File: config.mk
export PLATFORM = ihp-sg13g2
export DESIGN_NAME = hazard_unit
export DESIGN_NICKNAME = d
export VERILOG_FILES = /design/src/rtl/hazard_pkg.sv /design/src/rtl/hazard_match.sv /design/src/rtl/hazard_unit.sv
export SDC_FILE = /design/constraint.sdc
export NUM_CORES = 1
export LEC_CHECK = 0
export BUFFER_PORTS_ARGS = -buffer_cell sg13g2_buf_4
export CORE_UTILIZATION = 40
export DETAILED_ROUTE_END_ITERATION = 8
export REMOVE_ABC_BUFFERS = 1
export SLEW_MARGIN = 10
export SYNTH_ARGS = -nofsm -noshare
export SYNTH_HDL_FRONTEND = slang
export SYNTH_SLANG_ARGS = --single-unit
File: constraint.sdc
create_clock -name clk -period 2.1 [get_ports clk]
set_clock_uncertainty 0.15 [all_clocks]
set_input_delay 0.105 -clock clk [delete_from_list [all_inputs] [get_ports clk]]
set_output_delay 0.105 -clock clk [all_outputs]
set_load 0.01 [all_outputs]
File: src/rtl/hazard_pkg.sv
// Shared types and helpers for the pipeline hazard-control block.
// Holds the scoreboard entry layout, the x0 constant and the fwd_sel width helper.
package hazard_pkg;

    // Width of the rd field stored in each scoreboard entry.
    // The unit's REG_AW must not exceed it; narrower addresses are zero-extended.
    localparam int SB_RD_W = 5;

    localparam logic [SB_RD_W-1:0] REG_X0 = '0;

    typedef struct packed {
        logic               valid;
        logic [SB_RD_W-1:0] rd;
        logic               is_load;
    } sb_entry_t;

    // Width of a forwarding select over DEPTH stages.
    // Value 0 means regfile, so DEPTH+1 codes are needed.
    function automatic int fwd_w(input int depth);
        return $clog2(depth + 1);
    endfunction

endpackage

File: src/rtl/hazard_match.sv
// Youngest-match priority search of the scoreboard for one source operand.
// Ports: sb (scoreboard), addr/used (operand), sel (forward select), load_hit.
module hazard_match
    import hazard_pkg::*;
#(
    parameter int DEPTH      = 3,
    parameter int LOAD_READY = 1,
    parameter int SEL_W      = 2
) (
    input  sb_entry_t [DEPTH-1:0] sb,
    input  logic [SB_RD_W-1:0]    addr,
    input  logic                  used,
    output logic [SEL_W-1:0]      sel,
    output logic                  load_hit
);

    logic [DEPTH-1:0] hit;

    always_comb begin
        hit = '0;
        for (int j = 0; j < DEPTH; j++) begin
            hit[j] = used
                   & (addr != REG_X0)
                   & sb[j].valid
                   & (sb[j].rd == addr);
        end
    end

    // Scan oldest to youngest so the lowest index
    // (youngest producer) is the last one written.
    always_comb begin
        sel = '0;
        for (int j = DEPTH - 1; j >= 0; j--) begin
            if (hit[j]) begin
                sel = SEL_W'(j + 1);
            end
        end
    end

    // A load whose data is not yet on any stage output
    // cannot be forwarded and must hold decode.
    always_comb begin
        load_hit = 1'b0;
        for (int j = 0; j < DEPTH; j++) begin
            if ((j < LOAD_READY) && hit[j] && sb[j].is_load) begin
                load_hit = 1'b1;
            end
        end
    end

endmodule

File: src/rtl/hazard_unit.sv
// Hazard control: scoreboard of in-flight rd behind decode, forwarding selects,
// load-use stall and branch/jump flush. Optional perf counters: HAZARD_PERF_EN.
// Ports: clk, rst_n; dec_* (decode instruction), exec_pc_src (redirect);
// stall_fetch/stall_decode, flush_decode/flush_exec, fwd_sel_rs1/rs2;
// stall_count/flush_count only when HAZARD_PERF_EN is defined.
module hazard_unit
    import hazard_pkg::*;
#(
    parameter int DEPTH      = 3,
    parameter int REG_AW     = 5,
    parameter int LOAD_READY = 1,
    parameter int CNT_W      = 32
) (
    input  logic                       clk,
    input  logic                       rst_n,
    input  logic                       dec_valid,
    input  logic [REG_AW-1:0]          dec_rs1_addr,
    input  logic [REG_AW-1:0]          dec_rs2_addr,
    input  logic                       dec_rs1_used,
    input  logic                       dec_rs2_used,
    input  logic [REG_AW-1:0]          dec_rd_addr,
    input  logic                       dec_rd_write_enable,
    input  logic                       dec_is_load,
    input  logic                       exec_pc_src,
    output logic                       stall_fetch,
    output logic                       stall_decode,
    output logic                       flush_decode,
    output logic                       flush_exec,
    output logic [fwd_w(DEPTH)-1:0]    fwd_sel_rs1,
    output logic [fwd_w(DEPTH)-1:0]    fwd_sel_rs2
`ifdef HAZARD_PERF_EN
    ,
    output logic [CNT_W-1:0]           stall_count,
    output logic [CNT_W-1:0]           flush_count
`endif
);

    localparam int SEL_W = fwd_w(DEPTH);

    if (LOAD_READY >= DEPTH || DEPTH < 2
        || REG_AW > SB_RD_W || REG_AW < 1 || CNT_W < 1) begin : g_param_check
        $error("hazard_unit: need DEPTH>=2, LOAD_READY<DEPTH, REG_AW<=%0d",
               SB_RD_W);
    end

    sb_entry_t [DEPTH-1:0] sb_q;
    sb_entry_t             sb_in;

    logic [SB_RD_W-1:0] rs1_ext;
    logic [SB_RD_W-1:0] rs2_ext;
    logic [SB_RD_W-1:0] rd_ext;

    logic [SEL_W-1:0] sel_rs1;
    logic [SEL_W-1:0] sel_rs2;
    logic             lu_rs1;
    logic             lu_rs2;
    logic             stall;
    logic             flush;

    assign rs1_ext = SB_RD_W'(dec_rs1_addr);
    assign rs2_ext = SB_RD_W'(dec_rs2_addr);
    assign rd_ext  = SB_RD_W'(dec_rd_addr);

    hazard_match #(
        .DEPTH      (DEPTH),
        .LOAD_READY (LOAD_READY),
        .SEL_W      (SEL_W)
    ) u_match_rs1 (
        .sb       (sb_q),
        .addr     (rs1_ext),
        .used     (dec_rs1_used),
        .sel      (sel_rs1),
        .load_hit (lu_rs1)
    );

    hazard_match #(
        .DEPTH      (DEPTH),
        .LOAD_READY (LOAD_READY),
        .SEL_W      (SEL_W)
    ) u_match_rs2 (
        .sb       (sb_q),
        .addr     (rs2_ext),
        .used     (dec_rs2_used),
        .sel      (sel_rs2),
        .load_hit (lu_rs2)
    );

    // Outputs are held low while reset is asserted; a redirect
    // wins over a load-use stall since the stalled op is squashed.
    always_comb begin
        flush = rst_n & exec_pc_src;
        stall = rst_n & dec_valid & ~exec_pc_src & (lu_rs1 | lu_rs2);
    end

    always_comb begin
        stall_fetch  = stall;
        stall_decode = stall;
        flush_decode = flush;
        flush_exec   = flush;
        fwd_sel_rs1  = sel_rs1;
        fwd_sel_rs2  = sel_rs2;
    end

    // Entry entering exec; a stall or flush turns it into a bubble.
    always_comb begin
        sb_in         = '0;
        sb_in.valid   = dec_valid
                      & dec_rd_write_enable
                      & (rd_ext != REG_X0);
        sb_in.rd      = rd_ext;
        sb_in.is_load = dec_is_load;
        if (stall || exec_pc_src) begin
            sb_in = '0;
        end
    end

    always_ff @(posedge clk or negedge rst_n) begin
        if (!rst_n) begin
            sb_q <= '0;
        end else begin
            sb_q <= {sb_q[DEPTH-2:0], sb_in};
        end
    end

`ifdef HAZARD_PERF_EN
    always_ff @(posedge clk or negedge rst_n) begin
        if (!rst_n) begin
            stall_count <= '0;
            flush_count <= '0;
        end else begin
            if (stall) begin
                stall_count <= stall_count + CNT_W'(1);
            end
            if (flush) begin
                flush_count <= flush_count + CNT_W'(1);
            end
        end
    end
`endif

endmodule

==> reports/metrics.yaml, run 1 <==
outcome:
  status: "complete, no violations"
finish:
  nets: 170
  synthToLayoutAreaGrowth_pct: 35.3
  largest_register_ff_count: 19
  top_register: "sb_q"
  final_cell_mix: "buf_4, xor2_1, dfrbpq_1"
  fin_util: 0.572
  final_common_cell: "buf_4"
  final_cell_area_um2: 2450
  diodes: 0
  drive_above_1_share: 0.247
  top_regs: "sb_q: 19 flops"
pwr:
  clkPwrFrac: 0.170
  intPower_uw: 607
  power_density_nw_per_um2: 297
  p_sw_frac: 0.167
  leakagePower_nw: 134
  power.switching_uw: 121
  ir_worst_vdd_v: 0.00194
  pwr-share-comb: 0.126
  power_uw: 728
  seq_power_share: 0.704
global_routing:
  grt_max_degree: 9
  grt_usage: 0.0534
  overflow: 0
  antenna_found_initial: 0
  grt_pass1_vias: 829
  grt_pass1_wl_mm: 5.83
sta:
  worstMarginPinSlew_ns: 0.235
  final-setup-viol-count: 0
  min_period_ns: 1.70
  drv_fanout: 0
  slew_headroom: 0.906
  setup_slack_ns: 0.400
  finalSetupTns_ns: 0
  hold_viol_final: 0
  fmax_ghz: 0.588
  fin_crit_sh: 0.809
  drv_slew: 0
  rsz0062_at_grt: "no"
clock_tree:
  clock_latency_ns: 0.19
  cts_setup_buffers: 0
  clock_path_buffers: 2
  cts_buffers: 5
  hold_buffers: 9
  clk_pin_slew_ns: 0.06
  clock_sinks: 19
  htree_levels: 2
  cts_tree: "done"
  cts_resized: 0
  clockRootBuffer: "buf_2"
routing:
  metal4_wirelength_um: 2
  routedWlPerCell_um: 25.0
  drc_errors: 0
  wl_mm: 3.65
  via_per_inst: 5.51
  ant_nets: 0
  dr.first_iter.drc_count: 89
  vias: 804
  wl_metal3_mm: 1.75
  drt-metal2-wl_mm: 1.90
  drtPass1Iterations: 4
die:
  die_x_um: 102
  die_area_um2: 10500
  tap_cells: 0
  rows: 17
  core_area_um2: 4290
  initial_core_util: 0.423
  die_h_um: 102
  io_pins: 31
placement:
  dp_slack_ns: 0.642
  hpwlAfterDp_mm: 2.97
  gp_routability_congestion: 0.558
  io_buffers: 30
  postPlaceCellArea_um2: 2260
critical_path:
  critPathLaunchType: "register"
  crit_path_end: "stall_decode"
  rr_worst_depth: 6
  startpoint: "sb_q[1]"
  end_kind: "output port"
  r2r-end: "sb_q[4]"
  timing.rr.start: "sb_q[1]"
  r2r_setup_slack_ns: 0.65
  crit_arrival_ns: 1.44
  worstPathRequired_ns: 1.85
  critPathMaxFanout: 6
  path_class: "reg -> out"
yosys:
  synthCells: 100
  ys_seq_area_frac: 0.514
  ys_ff_latch: 19
  syn_area_per_cell_um2: 18.1
  ys_types: 16
  ys.warnings.count: 1
  syn_area_um2: 1810
flow_run:
  drv_cap: 0
hold_path:
  hold_path.class: "in -> reg"
through the flow:
stage	cells	hold slack (ns)
floorplan	97	0.0132
global placement	131	0.0665
detailed placement	131	0.0686
CTS	146	0.0604
global route	146	0.0600
finish	146	0.0725
worst min-delay path by stage:
stage | endpoint | cells past startpoint | startpoint
global placement | sb_q[20] | 0 | sb_q[13]
global route | sb_q[6] | 3 | exec_pc_src
floorplan | sb_q[6] | 1 | exec_pc_src
detailed placement | sb_q[20] | 0 | sb_q[13]
CTS | sb_q[6] | 3 | exec_pc_src
finish | sb_q[6] | 3 | exec_pc_src
worst max-delay path: stages (launching register included):
cell      delay (ns)
dfrbpq_1        0.21
xor2_1          0.11
nor4_1          0.21
nand4_1         0.27
a21oi_2         0.16
buf_1           0.16
buf_4           0.13
metal layers:
metal / global-route usage / vias to the layer above / share of wire
Metal3: 0.0832 / 2 / 0.48
Metal5: 0 / - / 0
Metal4: 0 / 0 / 0.00055
Metal1: - / 443 / -
Metal2: 0.138 / 359 / 0.52
cell type report:
cell class | count | area (µm²)
multi-input combinational | 65 | 789
clock inverter | 1 | 5.44
timing repair buffer | 43 | 611
fill | 224 | 1830
inverter | 13 | 70.8
clock buffer | 5 | 45.4
sequential | 19 | 931
power groups by stage:
stage | combinational, mW | clock [mW] | sequential [mW]
2_1_floorplan | 0.0343 | 0 | 0.518
3_3_place_gp | 0.0804 | 0 | 0.519
3_5_place_dp | 0.0808 | 0 | 0.520
4_1_cts | 0.0915 | 0.128 | 0.512
5_1_grt | 0.100 | 0.141 | 0.513
6_report | 0.0918 | 0.124 | 0.512
cells by family (layout without fill, tap and decap cells):
logic type,count (synthesis),in the layout,synth area share
DFF,19,19,0.514
and+or+nand+nor,30,30,0.167
buffers and inverters,16,62,0.0511
AOI/OAI and AO/OA,5,5,0.0280
xor gates and xnor gates,30,30,0.240
cells in the mapped netlist:
cell	number	area share
xnor2_1	6	0.048
o21ai_1	1	0.0050
nor4_1	8	0.048
inv_1	13	0.039
nand3_1	2	0.010
xor2_1	24	0.19
nor3_1	8	0.040
nand2_1	2	0.0080
and2_1	1	0.0050
a21oi_2	1	0.0080
a21oi_1	3	0.015
nand4_1	5	0.030
dfrbpq_1	19	0.51
and4_1	2	0.016
nand2b_1	2	0.010
buf_1	3	0.012
No activity file was read; power rests on OpenSTA's default activity.
==> run 2: changes to the inputs <==
--- a/config.mk
+++ b/config.mk
@@ -5,9 +5,11 @@
 export SDC_FILE = /design/constraint.sdc
 export NUM_CORES = 1
 export LEC_CHECK = 0
+export ABC_AREA = 1
 export BUFFER_PORTS_ARGS = -buffer_cell sg13g2_buf_4
 export CORE_UTILIZATION = 40
 export DETAILED_ROUTE_END_ITERATION = 8
+export PLACE_DENSITY = 0.66
 export REMOVE_ABC_BUFFERS = 1
 export SLEW_MARGIN = 10
 export SYNTH_ARGS = -nofsm -noshare
==> constraint.sdc (replaced) <==
create_clock -name clk -period 1.42 [get_ports clk]
set_clock_uncertainty 0.15 [all_clocks]
set_input_delay 0.071 -clock clk [delete_from_list [all_inputs] [get_ports clk]]
set_output_delay 0.071 -clock clk [all_outputs]
set_load 0.01 [all_outputs]
==> run 2 against run 1 <==
Net effect:
- synthesized area rose by 6.4%
- critical path type unchanged
- setup slack got worse by 0.23 ns
- hold slack lost 0.017 ns
- highest routed layer unchanged
- largest power group unchanged
- via count is 8.5% higher
- critical endpoint is now fwd_sel_rs2[0]
==> reports/metrics.yaml, run 2 <==
finish:
  largest_register_ff_count: 19  # unchanged
  nets: 194  # was 170
  final_cell_mix: "buf_4, nand2_1, dfrbpq_1"  # was buf_4, xor2_1, dfrbpq_1
  final_common_cell: "buf_4"  # unchanged
  top_regs: "sb_q: 19 flops"  # unchanged
  drive_above_1_share: 0.241  # was 0.247
  synthToLayoutAreaGrowth_pct: 34.5  # was 35.3%
  diodes: 0  # unchanged
  final_cell_area_um2: 2590  # was 2450 µm²
  top_register: "sb_q"  # unchanged
critical_path:
  path_class: "reg -> out"  # unchanged
  r2r_setup_slack_ns: 0.37  # was 0.65 ns
  crit_arrival_ns: 1.03  # was 1.44 ns
  timing.rr.start: "sb_q[2]"  # was sb_q[1]
  crit_path_end: "fwd_sel_rs2[0]"  # was stall_decode
  critPathMaxFanout: 2  # was 6
  rr_worst_depth: 8  # was 6
  critPathLaunchType: "register"  # unchanged
  startpoint: "sb_q[16]"  # was sb_q[1]
  r2r-end: "sb_q[6]"  # was sb_q[4]
  end_kind: "output port"  # unchanged
  worstPathRequired_ns: 1.20  # was 1.85 ns
routing:
  ant_nets: 0  # unchanged
  drc_errors: 0  # unchanged
  drtPass1Iterations: 4  # unchanged
  dr.max_layer_used: "Metal4"  # unchanged
  vias: 872  # was 804
  wl_metal3_mm: 1.69  # was 1.75 mm
  wl_mm: 3.57  # was 3.65 mm
  dr.first_iter.drc_count: 66  # was 89
  drt-metal2-wl_mm: 1.81  # was 1.90 mm
  routedWlPerCell_um: 21.0  # was 25.0 µm
  via_per_inst: 5.13  # was 5.51
  metal4_wirelength_um: 72  # was 2 µm
die:
  die_h_um: 104  # was 102 µm
  rows: 18  # was 17
  core_area_um2: 4700  # was 4290 µm²
  initial_core_util: 0.410  # was 0.423
  die_area_um2: 10900  # was 10500 µm²
  tap_cells: 0  # unchanged
  io_pins: 31  # unchanged
  die_x_um: 104  # was 102 µm
yosys:
  synth.top_cells.by_count: "dfrbpq_1, nand2_1, xor2_1, inv_1, xnor2_1"  # was xor2_1, dfrbpq_1, inv_1, nor3_1, nor4_1
  synthCells: 122  # was 100
  ys_seq_area_frac: 0.483  # was 0.514
  synth_xor_xnor_area_share: 0.196  # was 0.240
  synthMuxAreaShare: 0  # unchanged
  syn_area_per_cell_um2: 15.8  # was 18.1 µm²
  ys_ff_latch: 19  # unchanged
  synth_top_area_share: 0.483  # was 0.514
  ys.warnings.count: 1  # unchanged
  synth_comb_area_leader: "simple AND/OR/NAND/NOR gates"  # was XOR/XNOR gates
  synth.top_cells.by_area: "dfrbpq_1, xor2_1, xnor2_1, nand2_1, inv_1"  # was dfrbpq_1, xor2_1, nor4_1, xnor2_1, nor3_1
  synthFlopType: "dfrbpq_1"  # unchanged
  ys_types: 19  # was 16
  synth_compound_area_frac: 0.0376  # was 0.0280
  syn_area_um2: 1930  # was 1810 µm²
  synth_area_leader_cell: "dfrbpq_1"  # unchanged
  synth-simple-area-share: 0.240  # was 0.167
placement:
  hpwlAfterDp_mm: 2.94  # was 2.97 mm
  dp_slack_ns: 0.303  # was 0.642 ns
  io_buffers: 30  # unchanged
  gp_routability_congestion: 0.573  # was 0.558
  postPlaceCellArea_um2: 2360  # was 2260 µm²
sta:
  drv_fanout: 0  # unchanged
  fin_crit_sh: 0.882
  final-setup-viol-count: 0  # unchanged
  slew_headroom: 0.916  # was 0.906
  hold_viol_final: 0  # unchanged
  drv_slew: 0  # unchanged
  worstMarginPinSlew_ns: 0.210  # was 0.235 ns
  fmax_ghz: 0.799
  min_period_ns: 1.25
  setup_slack_ns: 0.168  # was 0.400 ns
clock_tree:
  clock_path_buffers: 2  # unchanged
  clk_pin_slew_ns: 0.05  # was 0.06 ns
  clock_sinks: 19  # unchanged
  cts_buffers: 5  # unchanged
  clockRootBuffer: "buf_2"  # unchanged
  cts_tree: "done"  # unchanged
  htree_levels: 2  # unchanged
  clock_latency_ns: 0.18  # was 0.19 ns
pwr:
  ir_worst_vdd_v: 0.00321  # was 0.00194 V
  power_density_nw_per_um2: 415  # was 297 nW/µm²
  leakagePower_nw: 151  # was 134 nW
outcome:
  status: "complete, no violations"  # unchanged
global_routing:
  grt_pass1_wl_mm: 5.92  # was 5.83 mm
  overflow: 0  # unchanged
  antenna_found_initial: 0  # unchanged
  grt_usage: 0.0518  # was 0.0534
  grt_pass1_vias: 929  # was 829
  grt_max_degree: 9  # unchanged
flow_run:
  drv_cap: 0  # unchanged
hold_path:
  hold_path.class: "reg -> reg"  # was in -> reg
==> run 2: cell types whose count changed after synthesis, sizes merged, moves of 3 or more <==
| cell | before | now |
|---|---|---|
| nand2 | 2 | 21 |
| nor2 | 0 | 10 |
| nor2b | 0 | 8 |
| nor3 | 8 | 5 |
| nor4 | 8 | 1 |
| xnor2 | 6 | 11 |
| xor2 | 24 | 15 |
==> run 2: routing by layer <==
metal	vias up	track usage
Metal4	0	0
Metal2	369	0.130
Metal5	-	0
Metal1	493	-
Metal3	10	0.0829
==> run 2: logic make-up (layout without fill, tap and decap cells) <==
| family | count (synthesis) | after routing |
|---|---|---|
| AOI/OAI and AO/OA | 8 | 8 |
| and+or+nand+nor | 54 | 54 |
| buffers and inverters | 15 | 63 |
| DFF | 19 | 19 |
| xor gates and xnor gates | 26 | 26 |
==> run 2: stage by stage <==
stage | setup TNS, ns | hold slack, ns | power, mW | std cells | utilization
5_1_grt | -0.00224 | 0.0769 | 1.13 | 170 | 0.552
3_5_place_dp | 0 | 0.0463 | 0.897 | 152 | 0.503
2_1_floorplan | 0 | 0.0111 | 0.827 | 120 | -
4_1_cts | 0 | 0.0596 | 1.08 | 168 | 0.548
3_3_place_gp | 0 | 0.0468 | 0.894 | 152 | 0.503
6_report | 0 | 0.0557 | 1.08 | 170 | 0.552
==> run 2: final cells by class <==
class	instances	area, µm²
fill	258	2110
sequential	19	933
multi-input combinational	88	913
timing repair buffer	44	628
inverter	13	70.8
clock buffer	5	45.4
clock inverter	1	5.44
==> run 2: worst min path at each step <==
stage / start / to / slack (ns) / cells past startpoint
after global routing: sb_q[4] / sb_q[11] / 0.08 / 0
after global placement: sb_q[4] / sb_q[11] / 0.05 / 0
after detailed placement: sb_q[4] / sb_q[11] / 0.05 / 0
final: sb_q[4] / sb_q[11] / 0.06 / 0
after floorplan: dec_is_load / sb_q[0] / 0.01 / 1
after CTS: sb_q[4] / sb_q[11] / 0.06 / 0
==> run 2: where the power goes <==
part           internal, mW  switching (mW)
logic                0.0870          0.0579
clock network        0.0718           0.102
registers             0.746          0.0127
total                 0.905           0.173
==> run 2: worst max-delay path, stage by stage (launching register included) <==
cell and delay, ns:
dfrbpq_1 0.20, xor2_1 0.10, nor3_1 0.14, nand4_1 0.15
nand2b_1 0.12, nand2_1 0.05, buf_4 0.09
==> run 2: what timing repair did <==
item,in CTS,in global routing
endpoints found under the setup margin,0,2
hold buffers,10,0
endpoints found under the hold margin,10,0
gates resized for setup,0,1
setup buffers,0,2
